[src/rtl/anita3_trigger_event_buffer.sv]
// rtl/anita3_trigger_event_buffer.sv - timestamped RF trigger record FIFO
//
// Purpose:
//   Detects each rising edge of the simple-trigger strobe and captures a
//   record of {phi pattern, RF count, timestamp, sequence number} in a
//   small first-word-fall-through FIFO. The readout drains it through a
//   valid/ready handshake. Edges that arrive while the FIFO is full are
//   dropped and counted in a saturating counter. Sequence numbers advance
//   on every edge, so a gap in evt_seq_o marks a lost trigger.
//
// Ports:
//   clk250_i     250 MHz clock, the only clock
//   rst_i        synchronous active-high reset
//   trig_i       trigger strobe (may be held high; one record per edge)
//   phi_i        {H, V} phi pattern, sampled in the edge cycle
//   count_i      RF count, sampled in the edge cycle
//   evt_valid_o  head record available
//   evt_ready_i  consumer accepts head record
//   evt_phi_o    head record phi pattern
//   evt_count_o  head record RF count
//   evt_time_o   head record timestamp
//   evt_seq_o    head record sequence number
//   level_o      number of stored records, 0..DEPTH
//   ovf_count_o  saturating count of dropped triggers

module anita3_trigger_event_buffer #(
  parameter int NUM_PHI = 16,
  parameter int DEPTH   = 4,
  parameter int TS_BITS = 32
) (
  input  logic                     clk250_i,
  input  logic                     rst_i,
  input  logic                     trig_i,
  input  logic [2*NUM_PHI-1:0]     phi_i,
  input  logic [7:0]               count_i,
  output logic                     evt_valid_o,
  input  logic                     evt_ready_i,
  output logic [2*NUM_PHI-1:0]     evt_phi_o,
  output logic [7:0]               evt_count_o,
  output logic [TS_BITS-1:0]       evt_time_o,
  output logic [15:0]              evt_seq_o,
  output logic [$clog2(DEPTH):0]   level_o,
  output logic [7:0]               ovf_count_o
);

  localparam int PTR_W = $clog2(DEPTH);
  localparam int LVL_W = PTR_W + 1;
  localparam logic [LVL_W-1:0] FULL_LVL = LVL_W'(DEPTH);

  logic [TS_BITS-1:0]   ts;
  logic                 trig_q;
  logic [15:0]          seq;
  logic [PTR_W-1:0]     wr_ptr;
  logic [PTR_W-1:0]     rd_ptr;
  logic [LVL_W-1:0]     level;
  logic [7:0]           ovf_cnt;

  logic [2*NUM_PHI-1:0] phi_mem [DEPTH];
  logic [7:0]           cnt_mem [DEPTH];
  logic [TS_BITS-1:0]   ts_mem  [DEPTH];
  logic [15:0]          seq_mem [DEPTH];

  logic push_req;
  logic pop;
  logic push_ok;
  logic drop;

  always_comb begin
    push_req = trig_i && !trig_q;
    pop      = (level != '0) && evt_ready_i;
    // A full FIFO can still take a record if the head leaves this cycle.
    push_ok  = push_req && ((level != FULL_LVL) || pop);
    drop     = push_req && !push_ok;
  end

  always_ff @(posedge clk250_i) begin
    if (rst_i) begin
      ts      <= '0;
      trig_q  <= 1'b0;
      seq     <= '0;
      wr_ptr  <= '0;
      rd_ptr  <= '0;
      level   <= '0;
      ovf_cnt <= '0;
    end else begin
      ts     <= ts + TS_BITS'(1);
      trig_q <= trig_i;
      if (push_req)
        seq <= seq + 16'd1;
      if (push_ok)
        wr_ptr <= wr_ptr + PTR_W'(1);
      if (pop)
        rd_ptr <= rd_ptr + PTR_W'(1);
      if (push_ok && !pop)
        level <= level + LVL_W'(1);
      else if (pop && !push_ok)
        level <= level - LVL_W'(1);
      if (drop && (ovf_cnt != 8'hFF))
        ovf_cnt <= ovf_cnt + 8'd1;
    end
  end

  // Record storage carries no reset; only pointers and level define validity.
  always_ff @(posedge clk250_i) begin
    if (push_ok) begin
      phi_mem[wr_ptr] <= phi_i;
      cnt_mem[wr_ptr] <= count_i;
      ts_mem[wr_ptr]  <= ts;
      seq_mem[wr_ptr] <= seq;
    end
  end

  always_comb begin
    evt_valid_o = (level != '0);
    evt_phi_o   = phi_mem[rd_ptr];
    evt_count_o = cnt_mem[rd_ptr];
    evt_time_o  = ts_mem[rd_ptr];
    evt_seq_o   = seq_mem[rd_ptr];
    level_o     = level;
    ovf_count_o = ovf_cnt;
  end

endmodule

[config.mk]
export PLATFORM = ihp-sg13g2
export DESIGN_NAME = anita3_trigger_event_buffer
export DESIGN_NICKNAME = d
export VERILOG_FILES = /design/src/rtl/anita3_trigger_event_buffer.sv
export SDC_FILE = /design/constraint.sdc
export NUM_CORES = 1
export LEC_CHECK = 0
export BUFFER_PORTS_ARGS = -buffer_cell sg13g2_buf_4
export CORE_ASPECT_RATIO = 1.1
export CORE_MARGIN = 18
export CORE_UTILIZATION = 64
export CTS_BUF_LIST = sg13g2_buf_16
export DETAILED_ROUTE_END_ITERATION = 10
export PLACE_DENSITY = 0.95
export SKIP_LAST_GASP = 1
export SLEW_MARGIN = 20
export SYNTH_ARGS = -nofsm -noshare
export SYNTH_HDL_FRONTEND = slang
export SYNTH_SLANG_ARGS = --single-unit
[constraint.sdc]
create_clock -name clk250_i -period 3.5 [get_ports clk250_i]
set_input_delay 0.175 -clock clk250_i [delete_from_list [all_inputs] [get_ports clk250_i]]
set_output_delay 0.175 -clock clk250_i [all_outputs]
set_load 0.02 [all_outputs]
==> results.cfg, run 1 <==
[global_routing]
grt_pass1_wl_mm = 92.6
grt_overflow = 0
gr-usage-all-layers_pct = 11.1
maximum_number_of_pins_on_one_net_before_global_route_repair = 9
via_count_of_the_first_global_routing_pass = 12100
number_of_antenna_violations_at_the_first_check_in_global_routing = 0

[yosys]
synthDominantAreaCellType = dfrbpq_1
synth.yosys.warnings = 1
synth.distinct_cells = 33
yosysTopAreaCellShare_pct = 59.7
syn_inst = 1237
ys_top_cells_by_count = dfrbpq_1, mux2_1, mux4_1, nor2_1, buf_1
post-synth-top-count-cell = dfrbpq_1
synth_seq_cells = 418
synthesized_area_divided_by_synthesized_cell_count_um2 = 27.7
synth_seq_area_share_pct = 59.7
most_used_flip_flop_cell_after_synthesis = dfrbpq_1
yosys-top-cells-area = dfrbpq_1, mux2_1, mux4_1
synthesis.area_um2 = 34300

[route]
wire_length_per_cell_um = 33.0
antenna_left = 0
route.metal3.wl_mm = 23.2
finalWirelength_mm = 60.6
drt_first_iter_violations = 611
route.detailed.drc = 0
metal4_length_mm = 1.65
wl_metal2_mm = 35.8
first_pass_iters = 5
drt-vias-per-instance = 6.10
vias = 11200

[floorplanning]
fp.dieH_um = 279
placementRows = 63
die-area_um2 = 71600
initial_core_util_pct = 65.4
design.portCount = 144
die_w_um = 257
well_tap_cells = 0
standard_cell_core_area_um2 = 52500

[worst_setup_path]
timing.critical_path.from_type = flop
r2r_setup_slack_ns = 1.54
critPathMaxStageDelay_ns = 0.43
critical-path-top-cell-by-count = buf_1
slowest_stage = buf_1
critical_path.reg2reg.startpoint = trig_q
timing.critical_path.to_type = output pin
timing.rr.end = phi_mem[3][14]
chain_of_cells_forming_the_critical_path = buf_1 > buf_1 > mux4_1 > buf_4
critPathArrivalTime_ns = 1.89
timing_worst_setup_path_type = reg2out
critPathRequiredTime_ns = 3.32
worst-r2r-cell-count = 7
critical-path-top-delay-family = buffers and inverters
largest_fanout_of_any_net_on_the_critical_path = 8
path_buf_inv = 3

[clock_network]
cts_hold_buf = 0
cts_repair_resize_count = 0
clock_tree_from_tritoncts = done
cts.clk_slew.worst_paths_ns = 0.02
depth_of_the_cts_h_tree = 3
cts_max_path_buffers = 3
clk_latency_ns = 0.28
cts_root_buf = buf_16
postCtsSetupBuffers = 0
clock_sink_count = 418
cts-buffers-inserted = 62

[run_status]
run_status = finished clean

[power_and_ir_drop]
power_leakage_nw = 1040
powerDensity_nw_per_um2 = 305
vdd.ir_drop.worst_mv = 3.26

[layout]
antenna_cells = 0
finalNonFillerCells = 1838
fill_cells = 1640
finish.net_count = 1880
layout-drive-gt1-share_pct = 12.2
flow.area_growth_from_synthesis_pct = 21.4

[min_path]
hold_end = trig_q
hold_path_class = in2reg
whs_path_depth = 2
hold_start = trig_i

[timing]
timing.final.hold_violations = 0
transition_time_at_the_pin_with_the_least_slew_margin_ns = 0.450
timing.final.setup_violations = 0
max_fanout_violation_count = 0
period_needed_ns = 2.06
rsz0062_at_grt = false
maxSlewHeadroom_pct = 82.0
clock_skew_ns = 0.00651
timing.setup.tns_ns = 0
layout_worst_path_cycle_share_pct = 58.9
finalMaxSlewViolations = 0
fmax_ghz = 0.485

[placement]
place_hpwl_mm = 42.5
gp_routability_congestion = 0.500
place.detailed.instances = 1772
numPortBuffers = 143

[job]
max-cap-violations = 0
-- power by group --
part	switching, mW	internal (mW)
logic	0.432	0.662
clock network	1.38	2.74
registers	0.243	7.25
-- through the flow --
stage	setup slack, ns	hold slack (ns)	cell area (um^2)	power (mW)	util, %
after detailed placement	1.56	0.309	38600	8.58	73.6
after global routing	1.35	0.0383	41600	13.0	79.3
final	1.44	0.0689	41600	12.7	79.3
after global placement	1.63	0.305	38600	8.52	73.6
after CTS	1.43	0.0393	41600	12.7	79.3
after floorplan	2.19	0.265	37300	8.21	-
-- cell usage in the layout (no fill, tap or decap), drive strengths merged --
| cell | count |
|---|---|
| and3 | 6 |
| and2 | 10 |
| mux2 | 353 |
| nor2b | 11 |
| mux4 | 88 |
| nor3 | 6 |
| nand3b | 1 |
| nand3 | 17 |
| a221oi | 1 |
| dfrbpq | 418 |
| and4 | 7 |
| or3 | 3 |
| or2 | 2 |
| tiehi | 418 |
| nand4 | 19 |
| buf | 311 |
| a21oi | 11 |
| o21ai | 7 |
| nand2b | 3 |
| inv | 8 |
| xnor2 | 18 |
| xor2 | 35 |
| nor2 | 62 |
| nand2 | 20 |
| nor4 | 3 |
-- worst max-delay path by stage --
stage	startpoint	to	slack, ns	depth (start not counted)
2_1_floorplan	level_o[0]	ts_mem[3][20]	2.19	8
3_3_place_gp	trig_i	phi_mem[3][4]	1.63	8
3_5_place_dp	trig_i	phi_mem[3][14]	1.56	8
4_1_cts	flop	evt_phi_o[31]	1.43	4
5_1_grt	flop	evt_phi_o[31]	1.35	4
6_report	flop	evt_phi_o[31]	1.44	4
-- cells by family (layout without fill, tap and decap cells) --
| kind of cell | Yosys count | after routing | synth area share, % |
|---|---|---|---|
| simple gates | 170 | 170 | 4.45 |
| buf+inv | 135 | 319 | 4.54 |
| compound gates | 19 | 19 | 0.566 |
| other cells | 1 | 418 | 0.0212 |
| xor+xnor | 53 | 53 | 2.24 |
| flops | 418 | 418 | 59.7 |
| mux | 441 | 441 | 28.5 |
-- flip-flops by register name, indices dropped and copies added (netlist names), named ones only --
signal and flops:
cnt_mem 32, ovf_count_o 8, wr_ptr 2, ts 32
rd_ptr 2, seq_mem 64, seq 16, level_o 3
phi_mem 128, trig_q 1, ts_mem 128
-- cell type report --
| type | instances | area (um^2) | area share [%] |
|---|---|---|---|
| clock buffers | 66 | 2990 | 7.19 |
| inverters | 8 | 43.5 | 0.105 |
| flip-flops and latches | 418 | 20500 | 49.2 |
| tie cells | 418 | 3030 | 7.29 |
| multi-input cells | 683 | 12300 | 29.4 |
| repair buffers | 245 | 2830 | 6.79 |
-- per-layer routing --
| layer | global-route usage, % | up-vias | share of wire (%) |
|---|---|---|---|
| Metal5 | 0 | - | 0 |
| Metal1 | - | 5659 | - |
| Metal3 | 14.9 | 226 | 38 |
| Metal2 | 30.8 | 5324 | 59 |
| Metal4 | 0.375 | 0 | 2.7 |
No activity file was read; power rests on OpenSTA's default activity.
==> inputs of run 2 (changes only) <==
--- a/config.mk
+++ b/config.mk
@@ -8,10 +8,10 @@
 export BUFFER_PORTS_ARGS = -buffer_cell sg13g2_buf_4
 export CORE_ASPECT_RATIO = 1.1
 export CORE_MARGIN = 18
-export CORE_UTILIZATION = 64
+export CORE_UTILIZATION = 59
 export CTS_BUF_LIST = sg13g2_buf_16
 export DETAILED_ROUTE_END_ITERATION = 10
-export PLACE_DENSITY = 0.95
+export PLACE_DENSITY = 0.92
 export SKIP_LAST_GASP = 1
 export SLEW_MARGIN = 20
 export SYNTH_ARGS = -nofsm -noshare
==> constraint.sdc (replaced) <==
create_clock -name clk250_i -period 2.1 [get_ports clk250_i]
set_input_delay 0.105 -clock clk250_i [delete_from_list [all_inputs] [get_ports clk250_i]]
set_output_delay 0.105 -clock clk250_i [all_outputs]
set_load 0.02 [all_outputs]
==> run 2 against run 1 <==
Against the previous run: worst hold slack worse by 0.034 ns; die area rose by 7.3%; clock skew hardly changed; global-route usage shrank 1.3 points; cell area is 1.1% higher; count of clock-buffer cells in the layout is the same; first-iteration DRC count shrank 16%; routed wire length decreased by 4.5%; setup slack worse by 1.1 ns; largest cell class unchanged; largest power group unchanged; highest routed layer is now Metal5.
==> results.cfg, run 2 (same netlist as run 1, synthesis figures left out) <==
[global_routing]
number_of_antenna_violations_at_the_first_check_in_global_routing = 0
gr-usage-all-layers_pct = 9.77
via_count_of_the_first_global_routing_pass = 12000
maximum_number_of_pins_on_one_net_before_global_route_repair = 9
grt_pass1_wl_mm = 89.7
grt_overflow = 0

[clock_network]
clock_sink_count = 418
cts.clk_slew.worst_paths_ns = 0.03
cts_root_buf = buf_16
clk_latency_ns = 0.28
depth_of_the_cts_h_tree = 3
clock_tree_from_tritoncts = done
cts-buffers-inserted = 62
cts_max_path_buffers = 3

[timing]
layout_worst_path_cycle_share_pct = 86.2
timing.final.hold_violations = 0
maxSlewHeadroom_pct = 82.6
post-route-worst-setup-slack_ns = 0.289
max_fanout_violation_count = 0
period_needed_ns = 1.81
transition_time_at_the_pin_with_the_least_slew_margin_ns = 0.437
timing.hold.ws_ns = 0.0351
timing.setup.tns_ns = 0
rsz0062_at_grt = false
finalMaxSlewViolations = 0
clock_skew_ns = 0.00644
fmax_ghz = 0.552
timing.final.setup_violations = 0

[floorplanning]
design.portCount = 144
fp.dieH_um = 289
initial_core_util_pct = 59.9
standard_cell_core_area_um2 = 57200
die_w_um = 266
well_tap_cells = 0
placementRows = 66
die-area_um2 = 76800

[route]
route.detailed.drc = 0
first_pass_iters = 4
vias = 10900
wire_length_per_cell_um = 30.9
drt-vias-per-instance = 5.80
metal4_length_mm = 1.07
drt_first_iter_violations = 514
finalWirelength_mm = 57.9
route.top_layer_used = Metal5
antenna_left = 0
wl_metal2_mm = 33.9
route.metal3.wl_mm = 23.0

[worst_setup_path]
critPathLaunch = trig_i
r2r_setup_slack_ns = 0.37
timing.critical_path.from_type = input port
timing.rr.end = ts_mem[2][0]
critPathRequiredTime_ns = 2.26
endpoint = ts_mem[2][0]
worst-r2r-cell-count = 7
critical_path.reg2reg.startpoint = trig_q
largest_fanout_of_any_net_on_the_critical_path = 8
critPathArrivalTime_ns = 1.97
timing_worst_setup_path_type = in2reg
timing.critical_path.to_type = flop

[power_and_ir_drop]
vdd.ir_drop.worst_mv = 8.75
powerDensity_nw_per_um2 = 502
power_leakage_nw = 1310
final_total_pwr_mw = 21.1

[job]
max-cap-violations = 0

[layout]
finish.net_count = 1919
stdcell_area_um2 = 42100
layout_common_cells = dfrbpq_1, tiehi, mux2_1
layout-drive-gt1-share_pct = 13.4
reg.largest.list = phi_mem x128, ts_mem x128, seq_mem x64
antenna_cells = 0
fill_cells = 2068
flow.area_growth_from_synthesis_pct = 22.7

[placement]
gp_routability_congestion = 0.482
numPortBuffers = 143
place_hpwl_mm = 42.7
placed_area_um2 = 38900
dpl_worst_slack_ns = 0.362

[min_path]
hold_path_class = in2reg

[run_status]
run_status = finished clean
## run 2: cell types whose count changed in the layout (fill, tap and decap cells not counted), sizes merged
| cell | change |
|---|---|
| buf | +29 |
| dlygate4sd3 | +10 |
## run 2: stage by stage
stage / utilization, % / cells
global route: 73.5 / 1877
detailed placement: 68.0 / 1801
global placement: 68.0 / 1801
CTS: 73.5 / 1877
finish: 73.5 / 1877
floorplan: - / 1654
## run 2: where the power goes
group,switching [mW],total [mW],internal (mW)
clock,2.28,6.85,4.56
sequential,0.363,12.4,12.1
combinational,0.708,1.83,1.12
total,3.35,21.1,17.8
## run 2: area by class of cell
cell class	instances	area (um^2)	share of cell area (%)
sequential	418	20500	48.6
timing repair buffer	284	3290	7.81
clock buffer	66	2990	7.11
multi-input combinational	683	12300	29.1
tie	418	3030	7.21
inverter	8	43.5	0.103
## run 2: critical path: stages
cell	delay, ns
dlygate4sd3_1	0.36
buf_4	0.09
nand2b_1	0.11
a21oi_1	0.20
nor2b_1	0.18
nand2_1	0.34
buf_1	0.23
buf_2	0.19
mux2_1	0.16
## run 2: timing repair
action	4_1_cts	5_1_grt
endpoints found under the hold margin	15	0
setup buffers	0	0
hold buffers	10	0
gates resized for setup	0	0
## run 2: worst min-delay path by stage
stage	startpoint	endpoint	depth (start not counted)
final	phi_i[20]	phi_mem[1][20]	2
after global routing	phi_i[13]	phi_mem[2][13]	2
after CTS	phi_i[18]	phi_mem[2][18]	2
after detailed placement	rst_i	ts[7]	2
after global placement	trig_i	trig_q	2
after floorplan	trig_i	trig_q	1
## run 2: routing by layer
layer,global-route usage [%],vias up
Metal5,0,-
Metal4,0.120,4
Metal3,14.2,133
Metal2,25.8,4992
Metal1,-,5759
==> inputs of run 3 (changes only) <==
--- a/config.mk
+++ b/config.mk
@@ -12,6 +12,7 @@
 export CTS_BUF_LIST = sg13g2_buf_16
 export DETAILED_ROUTE_END_ITERATION = 10
 export PLACE_DENSITY = 0.92
+export RECOVER_POWER = 100
 export SKIP_LAST_GASP = 1
 export SLEW_MARGIN = 20
 export SYNTH_ARGS = -nofsm -noshare
==> run 3 against run 2 <==
Against the previous run: fmax fell by 4.1%; via count rose by 0.40%; flip-flop and latch count did not move; critical path depth fell by 5.
==> results.cfg, run 3 (same netlist as run 1, synthesis figures left out) <==
[job]
max-cap-violations = 0

[global_routing]
grt_overflow = 0
grt_pass1_wl_mm = 89.7
gr-usage-all-layers_pct = 9.77
number_of_antenna_violations_at_the_first_check_in_global_routing = 0
maximum_number_of_pins_on_one_net_before_global_route_repair = 9
via_count_of_the_first_global_routing_pass = 12000

[floorplanning]
die_w_um = 266
standard_cell_core_area_um2 = 57200
fp.dieH_um = 289
die-area_um2 = 76800
well_tap_cells = 0
placementRows = 66
initial_core_util_pct = 59.9
design.portCount = 144

[layout]
layout_common_cells = dfrbpq_1, tiehi, mux2_1
antenna_cells = 0
finish.net_count = 1919
layout-drive-gt1-share_pct = 7.62
fill_cells = 2160
flow.area_growth_from_synthesis_pct = 20.6
reg.largest.list = phi_mem x128, ts_mem x128, seq_mem x64
finalNonFillerCells = 1877

[timing]
max_fanout_violation_count = 0
finalMaxSlewViolations = 0
timing.final.setup_violations = 0
clock_skew_ns = 0.00543
layout_worst_path_cycle_share_pct = 89.9
rsz0062_at_grt = false
timing.setup.tns_ns = 0
transition_time_at_the_pin_with_the_least_slew_margin_ns = 0.527
fmax_ghz = 0.530
period_needed_ns = 1.89
maxSlewHeadroom_pct = 79.0
timing.final.hold_violations = 0

[route]
drt_first_iter_violations = 519
vias = 10900
metal4_length_mm = 1.11
wl_metal2_mm = 33.8
first_pass_iters = 4
drt-vias-per-instance = 5.82
antenna_left = 0
route.metal3.wl_mm = 23.0
wire_length_per_cell_um = 30.8
route.detailed.drc = 0
finalWirelength_mm = 57.9

[worst_setup_path]
largest_fanout_of_any_net_on_the_critical_path = 8
timing_worst_setup_path_type = reg2out
chain_of_cells_forming_the_critical_path = buf_2 > buf_1 > mux4_1 > buf_1
critPathMaxStageDelay_ns = 0.38
timing.critical_path.from_type = flop
critical-path-top-delay-family = buffers and inverters
critPathRequiredTime_ns = 2.00
timing.rr.end = ts[25]
slowest_stage = buf_1
critPathArrivalTime_ns = 1.78
path_buf_inv = 3
r2r_setup_slack_ns = 0.31
timing.critical_path.to_type = output pin
critical_path.reg2reg.startpoint = ts[2]
critical-path-top-cell-by-count = buf_1
worst-r2r-cell-count = 6

[placement]
place_hpwl_mm = 42.7
numPortBuffers = 143
gp_routability_congestion = 0.482
place.detailed.instances = 1801

[min_path]
hold_start = phi_i[20]
hold_end = phi_mem[1][20]
whs_path_depth = 2
hold_path_class = in2reg

[power_and_ir_drop]
vdd.ir_drop.worst_mv = 9.54
switchingPower_mw = 3.34
switching_share_pct = 15.9
clock_power_share_pct = 32.6
combPwrFrac_pct = 8.1
seq_power_share_pct = 59.3
powerDensity_nw_per_um2 = 507
p_int_mw = 17.6
power_leakage_nw = 1320

[clock_network]
clock_tree_from_tritoncts = done
clock_sink_count = 418
cts-buffers-inserted = 62
clk_latency_ns = 0.27
cts_max_path_buffers = 3
postCtsSetupBuffers = 0
cts_root_buf = buf_16
cts.clk_slew.worst_paths_ns = 0.03
cts_repair_resize_count = 0
depth_of_the_cts_h_tree = 3

[run_status]
run_status = finished clean
run 3: worst max-delay path by stage:
stage                from             end  slack, ns  depth (start not counted)
2_1_floorplan  level_o[0]   ts_mem[3][20]       0.79                          8
3_3_place_gp       trig_q  phi_mem[2][27]       0.47                          7
3_5_place_dp       trig_q  phi_mem[2][27]       0.36                          7
4_1_cts            trig_i  phi_mem[2][26]       0.30                          9
5_1_grt            trig_i  phi_mem[2][27]       0.08                          9
6_report             flop  evt_count_o[6]       0.21                          4
run 3: layout make-up:
class / count / area (um^2) / share of cell area (%)
Sequential cell: 418 / 20500 / 49.5
Inverter: 8 / 43.5 / 0.105
Multi-Input combinational cell: 683 / 12200 / 29.6
Tie cell: 418 / 3030 / 7.33
Clock buffer: 66 / 2990 / 7.23
Timing Repair Buffer: 284 / 2590 / 6.27
run 3: layer usage:
metal | GRT usage [%] | part of all wire [%] | vias to the layer above
Metal1 | - | - | 5761
Metal2 | 25.8 | 58 | 5009
Metal4 | 0.120 | 1.9 | 4
Metal5 | 0 | 0.016 | -
Metal3 | 14.2 | 40 | 158
run 3: worst reg2reg max path: stages, from the launching register on:
cell and delay, ns:
dfrbpq_1 0.25, nand4_1 0.29, nor4_1 0.52, buf_1 0.24
nand4_1 0.17, xnor2_1 0.10, nor2b_1 0.11
run 3: power by group through the flow:
stage / clock [mW] / combinational [mW] / sequential, mW
after global placement: 0 / 1.74 / 12.5
after floorplan: 0 / 1.32 / 12.4
final: 6.85 / 1.70 / 12.4
after CTS: 6.89 / 1.83 / 12.4
after detailed placement: 0 / 1.79 / 12.5
after global routing: 7.16 / 1.83 / 12.5
run 3: metrics by stage:
| step | power [mW] | utilization, % | instance area, um^2 | hold WS [ns] | setup slack, ns |
|---|---|---|---|---|---|
| 3_3_place_gp | 14.2 | 68.0 | 38900 | 0.267 | 0.468 |
| 5_1_grt | 21.5 | 72.3 | 41400 | 0.000588 | 0.0801 |
| 3_5_place_dp | 14.3 | 68.0 | 38900 | 0.263 | 0.362 |
| 2_1_floorplan | 13.7 | - | 37300 | 0.195 | 0.788 |
| 6_report | 21.0 | 72.3 | 41400 | 0.0354 | 0.212 |
| 4_1_cts | 21.2 | 73.5 | 42100 | 0.000244 | 0.303 |
run 3: what timing repair did:
item	CTS	global route
hold buffers	10	0
endpoints found under the hold margin	15	0
setup endpoints to repair	0	0
